===== src/rtl/cyc_counter_prog.sv =====
// Prescaled up/down modulo counter with runtime period/limit, load and tick/wrap strobes; all outputs registered, one-edge config latency, no backpressure.
// One-shot stop-at-terminal mode is compiled in only when CYC_COUNTER_ONESHOT_EN is defined.
module cyc_counter_prog #(
  parameter int PRESCALE_W = 30,
  parameter int CNT_W      = 3,
  parameter int DEF_PERIOD = 10,
  parameter int DEF_LIMIT  = 4
) (
  input  logic                  clk,
  input  logic                  rst,
  input  logic                  en,
  input  logic                  up,
  input  logic                  cfg_wr,
  input  logic [PRESCALE_W-1:0] period_in,
  input  logic [CNT_W-1:0]      limit_in,
  input  logic                  load,
  input  logic [CNT_W-1:0]      load_val,
  input  logic                  oneshot,
  output logic [CNT_W-1:0]      out,
  output logic                  tick,
  output logic                  wrap,
  output logic                  done
);

  localparam logic [PRESCALE_W-1:0] P_ONE        = PRESCALE_W'(1);
  localparam logic [PRESCALE_W-1:0] P_DEF_PERIOD =
      (DEF_PERIOD == 0) ? P_ONE : PRESCALE_W'(DEF_PERIOD);
  localparam logic [CNT_W-1:0]      P_DEF_LIMIT  = CNT_W'(DEF_LIMIT);
  localparam logic [CNT_W-1:0]      P_CNT_ONE    = CNT_W'(1);

  logic [PRESCALE_W-1:0] r_period;
  logic [CNT_W-1:0]      r_limit;
  logic [PRESCALE_W-1:0] r_cyc;
  logic [CNT_W-1:0]      r_out;
  logic                  r_tick;
  logic                  r_wrap;
  logic                  r_done;

  logic [PRESCALE_W-1:0] w_period_nxt;
  logic [CNT_W-1:0]      w_limit_nxt;
  logic [PRESCALE_W-1:0] w_cyc_nxt;
  logic [CNT_W-1:0]      w_out_nxt;
  logic                  w_tick_nxt;
  logic                  w_wrap_nxt;
  logic                  w_done_nxt;
  logic                  w_oneshot;
  logic                  w_term;
  logic [PRESCALE_W-1:0] w_cfg_period;

`ifdef CYC_COUNTER_ONESHOT_EN
  assign w_oneshot = oneshot;
`else
  logic w_unused;
  assign w_oneshot = 1'b0;
  assign w_unused  = oneshot;
`endif

  // Terminal step: the step that would carry past the range end in the current direction.
  assign w_term       = up ? (r_out == r_limit) : (r_out == '0);
  assign w_cfg_period = (period_in == '0) ? P_ONE : period_in;

  always_comb begin
    w_period_nxt = r_period;
    w_limit_nxt  = r_limit;
    w_cyc_nxt    = r_cyc;
    w_out_nxt    = r_out;
    w_tick_nxt   = 1'b0;
    w_wrap_nxt   = 1'b0;
    w_done_nxt   = r_done;

    if (cfg_wr) begin
      w_period_nxt = w_cfg_period;
      w_limit_nxt  = limit_in;
      w_cyc_nxt    = w_cfg_period;
      w_out_nxt    = up ? '0 : limit_in;
      w_done_nxt   = 1'b0;
    end else if (load) begin
      w_out_nxt  = (load_val > r_limit) ? r_limit : load_val;
      w_cyc_nxt  = r_period;
      w_done_nxt = 1'b0;
    end else if (en && !r_done) begin
      if (r_cyc != P_ONE) begin
        w_cyc_nxt = r_cyc - P_ONE;
      end else begin
        w_cyc_nxt  = r_period;
        w_tick_nxt = 1'b1;
        if (w_term) begin
          w_wrap_nxt = 1'b1;
          // A finished one-shot parks on the terminal value it already holds.
          if (w_oneshot) begin
            w_done_nxt = 1'b1;
          end else begin
            w_out_nxt = up ? '0 : r_limit;
          end
        end else begin
          w_out_nxt = up ? (r_out + P_CNT_ONE) : (r_out - P_CNT_ONE);
        end
      end
    end
  end

  always_ff @(posedge clk or posedge rst) begin
    if (rst) begin
      r_period <= P_DEF_PERIOD;
      r_limit  <= P_DEF_LIMIT;
      r_cyc    <= P_DEF_PERIOD;
      r_out    <= '0;
      r_tick   <= 1'b0;
      r_wrap   <= 1'b0;
      r_done   <= 1'b0;
    end else begin
      r_period <= w_period_nxt;
      r_limit  <= w_limit_nxt;
      r_cyc    <= w_cyc_nxt;
      r_out    <= w_out_nxt;
      r_tick   <= w_tick_nxt;
      r_wrap   <= w_wrap_nxt;
      r_done   <= w_done_nxt;
    end
  end

  assign out  = r_out;
  assign tick = r_tick;
  assign wrap = r_wrap;
  assign done = r_done;

endmodule


===== config.mk =====
export PLATFORM = asap7
export DESIGN_NAME = cyc_counter_prog
export DESIGN_NICKNAME = d
export VERILOG_FILES = /design/src/rtl/cyc_counter_prog.sv
export SDC_FILE = /design/constraint.sdc
export NUM_CORES = 1
export LEC_CHECK = 0
export BUFFER_PORTS_ARGS = -buffer_cell BUFx4_ASAP7_75t_R
export CAP_MARGIN = 20
export CORE_UTILIZATION = 40
export CORNER = TC
export CTS_BUF_LIST = BUFx16f_ASAP7_75t_R
export DETAILED_ROUTE_END_ITERATION = 10
export PLACE_DENSITY = 0.69
export SLEW_MARGIN = 20
export SYNTH_ARGS = -nofsm -noshare
export SYNTH_HDL_FRONTEND = slang
export SYNTH_SLANG_ARGS = --single-unit

===== constraint.sdc =====
# times in ps, capacitances in fF
create_clock -name clk -period 400 [get_ports clk]
set_input_delay 40 -clock clk [delete_from_list [all_inputs] [get_ports clk]]
set_output_delay 40 -clock clk [all_outputs]
set_load 0.5 [all_outputs]

* After elaboration in Yosys (flattened, before gate mapping) *
Index checks and enable logic that the tools add are counted.

operators by class
  equal/unequal tests = 3
  reductions and logical operators = 7
  muxes and demuxes = 26
  add/sub/neg operators = 3
  $lt $le $gt $ge = 1

operators with widths
  operator                                                               number
  30-bit 2-to-1 mux                                                      5
  30-bit logical NOT                                                     1
  30-bit by 1-bit != test with 1-bit output (second input constant)      1
  30-bit by 1-bit subtractor with 30-bit output (second input constant)  1
  3-bit 2-to-1 mux                                                       9
  1-bit 2-to-1 mux                                                       12
  3-bit by 1-bit adder with 3-bit output (second input constant)         1
  3-bit == test                                                          1
  3-bit greater-than comparator                                          1
  3-bit logical NOT                                                      1
  3-bit != test (second input constant)                                  1
  3-bit nonzero test                                                     1
  3-bit by 1-bit subtractor with 3-bit output (second input constant)    1
  2-bit AND reduction                                                    1
  2-bit nonzero test                                                     1
  1-bit logical AND                                                      1
  1-bit logical NOT                                                      1

storage, ports and cells
  output and inout port bits = 6
  logic and storage cells = 47
  bits of input ports = 43
  bits in registers = 69

* Depth between registers and ports, before layout *
Gate-level depths: netlist of the first run.

  depth in word-level cells = 7
  mapped depth = 9
  mapped depth without buffers = 6

* Worst setup path before layout of the first run *
Ideal clock, no wire load.

  kind = reg-to-reg
  from = register r_cyc[1]
  to = register r_cyc[19]
  data required time = 391.4 ps
  stages on the path, launching flop included = 8
  clock period less this slack = 331.4 ps
  path buffers = 1
  setup slack = 68.6 ps
  library setup time = 8.6 ps
  data arrival time = 322.7 ps
  path through = DFFASRHQNx1 BUFx2 AND5x1 AND4x1 AND5x1 XNOR2x2 OA211x2 AO221x2

on the way
  longest elaborated chain between the ends = 5
  elaborated cells between the ends (all ways) = 6
  classes of those cells = add/sub (1); eq/ne (1); mux (4)

ends and longest elaborated chain
  item                                                                                                        line    RTL
  from (decl)                                                                                                 33      logic [PRESCALE_W-1:0] r_cyc;
  from (signal assigned)                                                                                      114     r_cyc <= w_cyc_nxt;
  30-bit by 1-bit subtractor with 30-bit output or 30-bit by 1-bit != test with 1-bit output (tied branches)  83, 82
  30-bit 2-to-1 mux (*)                                                                                       82      if (r_cyc != P_ONE) begin
  30-bit 2-to-1 mux (*)                                                                                       81      end else if (en && !r_done) begin
  30-bit 2-to-1 mux (*)                                                                                       77      end else if (load) begin
  30-bit 2-to-1 mux (*)                                                                                       71      if (cfg_wr) begin

Every way passes the cells marked *; elsewhere a longest branch is shown, timed or not. The select of a mux whose other input is x is not followed.
A chain may end at the register's enable or synchronous reset.

* Final worst setup path of the first run *
  from = register r_cyc[2]
  to = register r_cyc[19]

The elaborated chain is that of the path after synthesis.

==> impl_metrics.json, run 1 <==
{
  "synthFlopType": "DFFASRHQNx1",
  "clockBufferDepth": 2,
  "yosysUniqueCellTypes": 44,
  "tightest_slew_ps": 177,
  "leakagePower_nw": 52.3,
  "drtAntennaViolNets": 0,
  "grt.overflow.total": 0,
  "design_area_um2": 77.8,
  "synth_warnings": 1,
  "die_y_um": 14.8,
  "seqCellArea_um2": 25.8,
  "synth.area.top_cells": "DFFASRHQNx1, NAND2x1, OA21x2",
  "fin_util_pct": 47.9,
  "clk_pin_slew_ps": 10,
  "ctsHtreeMaxLevel": 3,
  "cp_cell_sequence": "AND5x1 > AND4x1 > AND5x1 > XNOR2x2 > OA211x2 > AO221x2",
  "ctsHoldBuffers": 0,
  "cts_setup_buffers": 0,
  "gp_congestion": 0.551,
  "clock.fmax_mhz": 2870,
  "rsz0062_at_grt": "false",
  "synth-seq-cells": 68,
  "synthAdderAreaFrac_pct": 0,
  "port_buffers": 46,
  "cts_resized": 0,
  "grt_pass1_vias": 4657,
  "path_buf_inv": 0,
  "setup_violations": 0,
  "dieArea_um2": 220,
  "hold_path_class": "input port to flip-flop",
  "slew_violations": 0,
  "area_growth_pct": 17.9,
  "cts_root_buffer": "BUFx16f",
  "avgSynthCellArea_um2": 0.142,
  "p_clk_share_pct": 39.6,
  "hpwl_um": 1030,
  "cts_made_buffers": 9,
  "drt_iter0_drc": 128,
  "wl_um": 1440,
  "viasPerCell": 7.44,
  "nNetsFinal": 615,
  "vias": 4987,
  "cp-end-kind": "flip-flop",
  "ys_seq_area_share_pct": 39.1,
  "tns_ps": 0,
  "die_width_um": 14.8,
  "wire_per_inst_um": 2.15,
  "grt_max_degree": 39,
  "critPathKind": "flip-flop to flip-flop",
  "seqPwrFrac_pct": 35.9,
  "p_int_mw": 0.433,
  "clock_skew_ps": 3.52,
  "drive_gt1_share_pct": 33.7,
  "grt_usage_pct": 8.05,
  "synthesis.area_um2": 66.0,
  "pin_count": 49,
  "cts_tree": "done",
  "p_sw_share_pct": 29.8,
  "ir_worst_vdd_mv": 2.35,
  "antenna_cells": 0,
  "crit_fanout": 6,
  "switching_power_mw": 0.184,
  "initial_core_util_pct": 40.6,
  "synthArstFlopShare_pct": 100,
  "fill_cells": 847,
  "hold_viol_final": 0,
  "place_ws_ps": 58.2,
  "cap_violations": 0,
  "multiInputGateArea_um2": 35.2,
  "synthCells": 465,
  "fin_ws_ps": 51.7,
  "synth_comb_area_leader": "compound AO/OA/AOI/OAI gates",
  "cp_top_family": "simple AND/OR/NAND/NOR gates",
  "finalCritPeriodShare_pct": 87.1,
  "synth_compound_area_share_pct": 24.1,
  "post-route-drc-count": 0,
  "crit_required_ps": 440,
  "crit_slowest_cell": "DFFASRHQNx1",
  "clock_latency_ps": 48,
  "whs_ps": 25.2,
  "synth_top_area_cell": "DFFASRHQNx1",
  "placed_cell_area_um2": 74.6,
  "core-area_um2": 162,
  "outcome": "completed",
  "drtPass1Iterations": 4,
  "critPathMaxStageDelay_ps": 75,
  "rows": 47,
  "combPwrFrac_pct": 24.5,
  "synth-xor-area-share_pct": 5.59,
  "relSlewSlack_pct": 44.8,
  "power_density_nw_per_um2": 7930,
  "synth_simple_gate_area_share_pct": 23.7,
  "cp_common_cell": "AND5x1",
  "grt_pass1_wl_um": 2300,
  "clkSinkCount": 68,
  "crit_arrival_ps": 388,
  "synth_top_area_share_pct": 39.1,
  "finalCriticalPeriod_ps": 348,
  "start_kind": "flip-flop"
}
## placed cells by master (no fill, tap or decap), types with 2 or more instances in the layout
cell type / n
AND2x2: 15
AND3x1: 23
AND4x1: 9
AND4x2: 5
AND5x1: 9
AND5x2: 2
AO21x1: 28
AO221x1: 7
AO221x2: 7
AO32x1: 10
AOI211x1: 2
AOI21x1: 9
AOI22x1: 3
BUFx16f: 9
BUFx3: 13
BUFx4: 46
DFFASRHQNx1: 68
INVx1: 42
INVx2: 6
NAND2x1: 45
NAND3x1: 2
NOR2x1: 19
OA211x2: 14
OA21x2: 36
OA222x2: 3
OAI21x1: 12
OR2x2: 8
OR3x1: 11
OR4x1: 10
TIEHIx1: 68
XNOR2x2: 19
XOR2x2: 4
## worst reg2reg max path, stage by stage (launching register included)
cell and delay [ps]:
DFFASRHQNx1 75, AND5x1 67, AND4x1 50, AND5x1 46, XNOR2x2 36, OA211x2 31
AO221x2 37
## power by group through the flow
stage	Combinational [mW]	Sequential (mW)	Clock [mW]
after floorplan	0.127	0.219	0
after global placement	0.148	0.223	0
after detailed placement	0.150	0.224	0
after CTS	0.151	0.221	0.247
after global routing	0.158	0.223	0.253
final	0.151	0.221	0.244
## Yosys cell counts, drive strengths merged, types with 15 or more instances
library cell,number
BUF,31
AND2,15
NOR2,20
DFFASRHQN,68
XNOR2,19
INV,42
AND3,23
NAND2,45
AO21,29
OA21,36
## kinds of logic (layout without fill, tap and decap cells)
logic type      after synthesis  count (layout)
compound gates              137             137
flops                        68              68
xor+xnor                     23              23
other cells                   2              69
buf+inv                      73             117
simple gates                162             162
## path summary, 6_finish.rpt
check                      slack, ps   startpoint     endpoint  cells after the start
max in group asynchronous        255          rst     r_cyc[6]                      3
max reg2reg                       52     r_cyc[2]    r_cyc[19]                      6
min in group asynchronous         34          rst   r_limit[0]                      2
max                               52     r_cyc[2]    r_cyc[19]                      6
min reg2reg                       66  r_period[3]  r_period[3]                      2
min                               25  limit_in[2]   r_limit[2]                      2
## metal layers
metal / track usage (%) / share of wire, % / routed length [um] / vias up
M2: 17.9 / 37 / 531 / 2807
M5: 2.16 / 3.0 / 43 / 0
M6: 0 / 0 / 0 / 0
M7: 0 / 0 / 0 / -
M4: 2.86 / 9.8 / 141 / 42
M3: 16.3 / 50 / 725 / 329
M1: - / - / - / 1809
## state kept, by name (all words and copies together) (netlist names)
signal,flops
r_period,30
r_cyc,30
tick,1
r_limit,3
wrap,1
out,3
## per-stage QoR
stage / cells / total power, mW
after CTS: 670 / 0.619
final: 670 / 0.617
after floorplan: 532 / 0.346
after global placement: 655 / 0.371
after detailed placement: 655 / 0.374
after global routing: 670 / 0.635
## final cells by class
cell class | instances | share of cell area [%]
tap | 94 | 3.52
timing repair buffer | 60 | 7.69
multi-input combinational | 322 | 45.2
clock buffer | 9 | 3.71
tie | 69 | 3.88
inverter | 42 | 2.40
clock inverter | 6 | 0.412
sequential | 68 | 33.1
Note: power is estimated with default switching activity, not from simulation.
==> run 2: changes to the inputs <==
--- a/config.mk
+++ b/config.mk
@@ -7,11 +7,14 @@
 export LEC_CHECK = 0
 export BUFFER_PORTS_ARGS = -buffer_cell BUFx4_ASAP7_75t_R
 export CAP_MARGIN = 20
+export CELL_PAD_IN_SITES_DETAIL_PLACEMENT = 0
+export CELL_PAD_IN_SITES_GLOBAL_PLACEMENT = 1
+export CORE_ASPECT_RATIO = 2
 export CORE_UTILIZATION = 40
 export CORNER = TC
 export CTS_BUF_LIST = BUFx16f_ASAP7_75t_R
 export DETAILED_ROUTE_END_ITERATION = 10
-export PLACE_DENSITY = 0.69
+export PLACE_DENSITY = 0.79
 export SLEW_MARGIN = 20
 export SYNTH_ARGS = -nofsm -noshare
 export SYNTH_HDL_FRONTEND = slang
==> impl_metrics.json, run 2 (synthesis results as in run 1) <==
{
  "outcome": "completed",
  "dieArea_um2": 223,
  "start_kind": "flip-flop",
  "grt_usage_pct": 8.53,
  "viasPerCell": 6.94,
  "min_path_cells": 2,
  "pin_count": 49,
  "placed_cells_incl_taps": 693,
  "clkSinkCount": 68,
  "ctsHoldBuffers": 0,
  "antenna_cells": 0,
  "die_y_um": 20.2,
  "wl_m2_um": 474,
  "dr_wl_m4_um": 89,
  "tns_ps": 0,
  "wl_um": 1540,
  "rr_startpoint": "r_cyc[1]",
  "port_buffers": 46,
  "area_growth_pct": 19.8,
  "total_power_mw": 0.625,
  "crit_fanout": 8,
  "finalCriticalPeriod_ps": 363,
  "ctsHtreeMaxLevel": 3,
  "power_density_nw_per_um2": 7910,
  "grt_pass1_vias": 4758,
  "drtPass1Iterations": 3,
  "crit_arrival_ps": 404,
  "grt_max_degree": 42,
  "rsz0062_at_grt": "false",
  "leakagePower_nw": 52.5,
  "crit_required_ps": 441,
  "hpwl_um": 1140,
  "wire_per_inst_um": 2.17,
  "r2r_setup_slack_ps": 37,
  "hold_end": "r_limit[0]",
  "grt.overflow.total": 0,
  "cts_tree": "done",
  "post-route-drc-count": 0,
  "reg.largest.list": "r_cyc x30, r_period x30",
  "whs_ps": 24.3,
  "cts_resized": 0,
  "ir_worst_vdd_mv": 2.96,
  "hp-start": "limit_in[0]",
  "dr_wl_m3_um": 908,
  "cap_violations": 0,
  "clockBufferDepth": 2,
  "drive_gt1_share_pct": 34.0,
  "reg2reg_to": "r_cyc[19]",
  "fin_ws_ps": 36.6,
  "cts_root_buffer": "BUFx16f",
  "drtAntennaViolNets": 0,
  "core-area_um2": 161,
  "clock_latency_ps": 50,
  "drt_iter0_drc": 147,
  "place_ws_ps": 44.1,
  "initial_core_util_pct": 41.0,
  "cp-end-kind": "flip-flop",
  "critPathKind": "flip-flop to flip-flop",
  "relSlewSlack_pct": 35.3,
  "ff2ff_path_depth": 6,
  "hold_viol_final": 0,
  "hold_path_class": "input port to flip-flop",
  "clk_pin_slew_ps": 11,
  "mostFrequentLayoutCells": "DFFASRHQNx1, TIEHIx1, BUFx4, NAND2x1, INVx1",
  "cts_setup_buffers": 0,
  "layout.cells.non_filler": 709,
  "slew_violations": 0,
  "grt_pass1_wl_um": 2400,
  "rows": 66,
  "die_width_um": 11.1,
  "clock.fmax_mhz": 2750,
  "gp_congestion": 0.574,
  "tightest_slew_ps": 207,
  "vias": 4918,
  "clock_skew_ps": 4.51,
  "setup_violations": 0,
  "nNetsFinal": 615,
  "cts_made_buffers": 9,
  "finalCritPeriodShare_pct": 90.9
}
==> run 2: changes by cell type in the layout (fill, tap and decap cells not counted) <==
cell	previous run	this run
BUFx6f	1	2
INVx3	0	2
BUFx3	13	12
INVx1	42	41
==> run 2: layout make-up <==
class,count,area (um^2)
Inverter,42,1.87
Clock buffer,9,2.89
Tap cell,132,3.85
Fill cell,850,81.7
Tie cell,69,3.02
Clock inverter,7,0.423
Sequential cell,68,25.8
Multi-Input combinational cell,322,35.2
Timing Repair Buffer,60,6.04
==> run 2: metal layers <==
layer | share of wire [%] | vias up | GRT usage, %
M7 | 0 | - | 0
M6 | 0 | 0 | 0
M5 | 4.5 | 0 | 3.49
M4 | 5.8 | 50 | 1.39
M3 | 59 | 242 | 20.5
M2 | 31 | 2816 | 15.4
M1 | - | 1810 | -
==> run 2: power by group <==
part / switching (mW) / internal, mW / total (mW) / leakage, nW
sequential: 0.0276 / 0.196 / 0.223 / 12.4
clock: 0.0934 / 0.158 / 0.252 / 4.99
combinational: 0.0704 / 0.0800 / 0.150 / 35.2
total: 0.191 / 0.434 / 0.625 / 52.5
==> run 2: stage by stage <==
step | cell area, um^2 | util, %
2_1_floorplan | 68.9 | -
3_3_place_gp | 75.7 | 47.1
3_5_place_dp | 75.7 | 47.1
4_1_cts | 79.0 | 49.2
5_1_grt | 79.0 | 49.2
6_report | 79.0 | 49.2
==> run 2: worst max-delay path, stage by stage, from the launching register on <==
cell,delay (ps)
DFFASRHQNx1,85
AND5x1,69
AND4x1,49
AND5x1,46
XNOR2x2,36
OA211x2,31
AO221x2,36
==> run 2: how the worst max path moves through the flow <==
stage,startpoint,endpoint,slack [ps]
2_1_floorplan,r_cyc[1],r_cyc[19],69
3_3_place_gp,r_cyc[1],r_cyc[19],45
3_5_place_dp,r_cyc[16],r_cyc[17],44
4_1_cts,r_cyc[16],r_cyc[8],41
5_1_grt,r_cyc[16],r_cyc[8],27
6_report,r_cyc[1],r_cyc[19],37
==> run 3: changes to the inputs <==
--- a/config.mk
+++ b/config.mk
@@ -5,6 +5,7 @@
 export SDC_FILE = /design/constraint.sdc
 export NUM_CORES = 1
 export LEC_CHECK = 0
+export ABC_AREA = 1
 export BUFFER_PORTS_ARGS = -buffer_cell BUFx4_ASAP7_75t_R
 export CAP_MARGIN = 20
 export CELL_PAD_IN_SITES_DETAIL_PLACEMENT = 0
@@ -14,7 +15,7 @@
 export CORNER = TC
 export CTS_BUF_LIST = BUFx16f_ASAP7_75t_R
 export DETAILED_ROUTE_END_ITERATION = 10
-export PLACE_DENSITY = 0.79
+export PLACE_DENSITY = 0.8
 export SLEW_MARGIN = 20
 export SYNTH_ARGS = -nofsm -noshare
 export SYNTH_HDL_FRONTEND = slang
==> impl_metrics.json, run 3 <==
{
  "outcome": "completed",
  "clkSinkCount": 68,
  "initial_core_util_pct": 41.0,
  "fin_ws_ps": 33.1,
  "antenna_cells": 0,
  "post-route-drc-count": 0,
  "drtPass1Iterations": 3,
  "avgSynthCellArea_um2": 0.130,
  "hold_path_class": "input port to flip-flop",
  "start_kind": "flip-flop",
  "fill_cells": 966,
  "finalCritPeriodShare_pct": 91.7,
  "grt_usage_pct": 8.30,
  "tns_ps": 0,
  "synth_common_cells": "NOR2x1, DFFASRHQNx1, INVx1",
  "crit_required_ps": 420,
  "rsz0062_at_grt": "false",
  "core-area_um2": 175,
  "critPathLaunch": "r_cyc[18]",
  "port_buffers": 46,
  "viasPerCell": 6.28,
  "synth_top_area_cell": "DFFASRHQNx1",
  "hpwl_um": 1170,
  "reg.largest.list": "r_cyc x30, r_period x30",
  "cap_violations": 0,
  "dr_wl_m3_um": 911,
  "cts_setup_buffers": 0,
  "crit_arrival_ps": 387,
  "relSlewSlack_pct": 33.0,
  "drt_iter0_drc": 99,
  "clock.fmax_mhz": 2730,
  "cts_tree": "done",
  "synth_top_area_share_pct": 35.9,
  "clk_pin_slew_ps": 11,
  "dr_wl_m4_um": 84,
  "placed_cells_incl_taps": 787,
  "setup_violations": 0,
  "ctsHoldBuffers": 0,
  "ir_worst_vdd_mv": 3.19,
  "vias": 5041,
  "power_density_nw_per_um2": 7470,
  "ff2ff_path_depth": 8,
  "reg2reg_to": "r_cyc[4]",
  "finalCriticalPeriod_ps": 367,
  "whs_ps": 21.3,
  "synthFlopType": "DFFASRHQNx1",
  "grt_pass1_wl_um": 2540,
  "drtAntennaViolNets": 0,
  "die_y_um": 20.9,
  "cts_made_buffers": 9,
  "tightest_slew_ps": 214,
  "clock_latency_ps": 48,
  "hold_viol_final": 0,
  "yosysUniqueCellTypes": 29,
  "mostFrequentLayoutCells": "NOR2x1, DFFASRHQNx1, TIEHIx1, INVx1, AOI21x1",
  "drive_gt1_share_pct": 21.7,
  "yosysMostFrequentCell": "NOR2x1",
  "pin_count": 49,
  "r2r_setup_slack_ps": 33,
  "gp_congestion": 0.549,
  "dieArea_um2": 240,
  "synth.area.top_cells": "DFFASRHQNx1, NOR2x1, AOI21x1",
  "cts_root_buffer": "BUFx16f",
  "grt_max_degree": 85,
  "place_ws_ps": 34.1,
  "synth_warnings": 1,
  "wl_m2_um": 511,
  "cts_resized": 0,
  "cp-end-kind": "flip-flop",
  "clockBufferDepth": 2,
  "synthesis.area_um2": 71.8,
  "rows": 69,
  "layout.cells.non_filler": 803,
  "crit_end": "r_cyc[4]",
  "wire_per_inst_um": 1.94,
  "rr_startpoint": "r_cyc[18]",
  "synth-seq-cells": 68,
  "grt.overflow.total": 0,
  "ys_seq_area_share_pct": 35.9,
  "synthArstFlopShare_pct": 100,
  "critPathKind": "flip-flop to flip-flop",
  "die_width_um": 11.5,
  "slew_violations": 0,
  "synthCells": 551,
  "leakagePower_nw": 55.6,
  "clock_skew_ps": 3.82,
  "ctsHtreeMaxLevel": 3,
  "final_common_cell": "NOR2x1",
  "nNetsFinal": 703,
  "total_power_mw": 0.641,
  "grt_pass1_vias": 5048,
  "wl_um": 1550,
  "crit_fanout": 8,
  "area_growth_pct": 19.5
}
run 3: cell count changes after synthesis, sizes merged, moves of 14 or more:
cell	change
AO221	-14
AOI21	+41
INV	+18
NOR2	+57
OA21	-25
OA211	-14
OAI21	+37
XNOR2	-17
run 3: report_power, final:
group	switching, mW	internal [mW]
Combinational	0.0986	0.0783
Clock	0.0899	0.157
Sequential	0.0276	0.189
run 3: metrics by stage:
stage	cell area (um^2)	util (%)
after floorplan	74.7	-
after global placement	82.5	47.1
after detailed placement	82.5	47.1
after CTS	85.8	49.0
after global routing	85.8	49.0
final	85.8	49.0
run 3: area by class of cell:
type	instances	area, um^2	share of cell area (%)
Sequential cell	68	25.8	30.1
Tap cell	138	4.02	4.69
Multi-Input combinational cell	396	41.3	48.1
Inverter	60	2.67	3.11
Tie cell	69	3.02	3.52
Clock buffer	9	2.89	3.37
Clock inverter	7	0.365	0.425
Timing Repair Buffer	56	5.74	6.70
run 3: logic make-up (layout without fill, tap and decap cells):
group	Yosys count	after routing	synth area share [%]
AO/OA/AOI/OAI	164	164	25.3
buffers and inverters	85	132	6.46
other	2	69	0.122
XOR/XNOR	16	16	3.58
flip-flops	68	68	35.9
AND/OR/NAND/NOR	216	216	28.7
run 3: critical path, stage by stage, from the launching register on:
cell	delay [ps]
DFFASRHQNx1	82
NAND2x2	32
NOR2x1	21
NAND2x1	26
OR2x2	31
OAI21x1	44
INVx2	57
NOR2x1	24
OAI22x1	16
run 3: how the worst min path moves through the flow:
stage	endpoint	cells after the start	start	slack [ps]
after floorplan	r_period[10]	2	period_in[10]	44
after global placement	r_period[5]	1	r_period[5]	56
after detailed placement	r_period[5]	1	r_period[5]	56
after CTS	r_period[13]	2	period_in[13]	18
after global routing	r_period[19]	2	period_in[19]	20
final	r_period[19]	2	period_in[19]	21
run 3: metal layers:
| layer | GRT usage (%) | part of all wire, % | vias up |
|---|---|---|---|
| M2 | 15.7 | 33 | 2854 |
| M7 | 0 | 0 | - |
| M5 | 2.51 | 3.0 | 0 |
| M6 | 0 | 0 | 0 |
| M3 | 19.9 | 59 | 197 |
| M1 | - | - | 1954 |
| M4 | 1.77 | 5.4 | 36 |
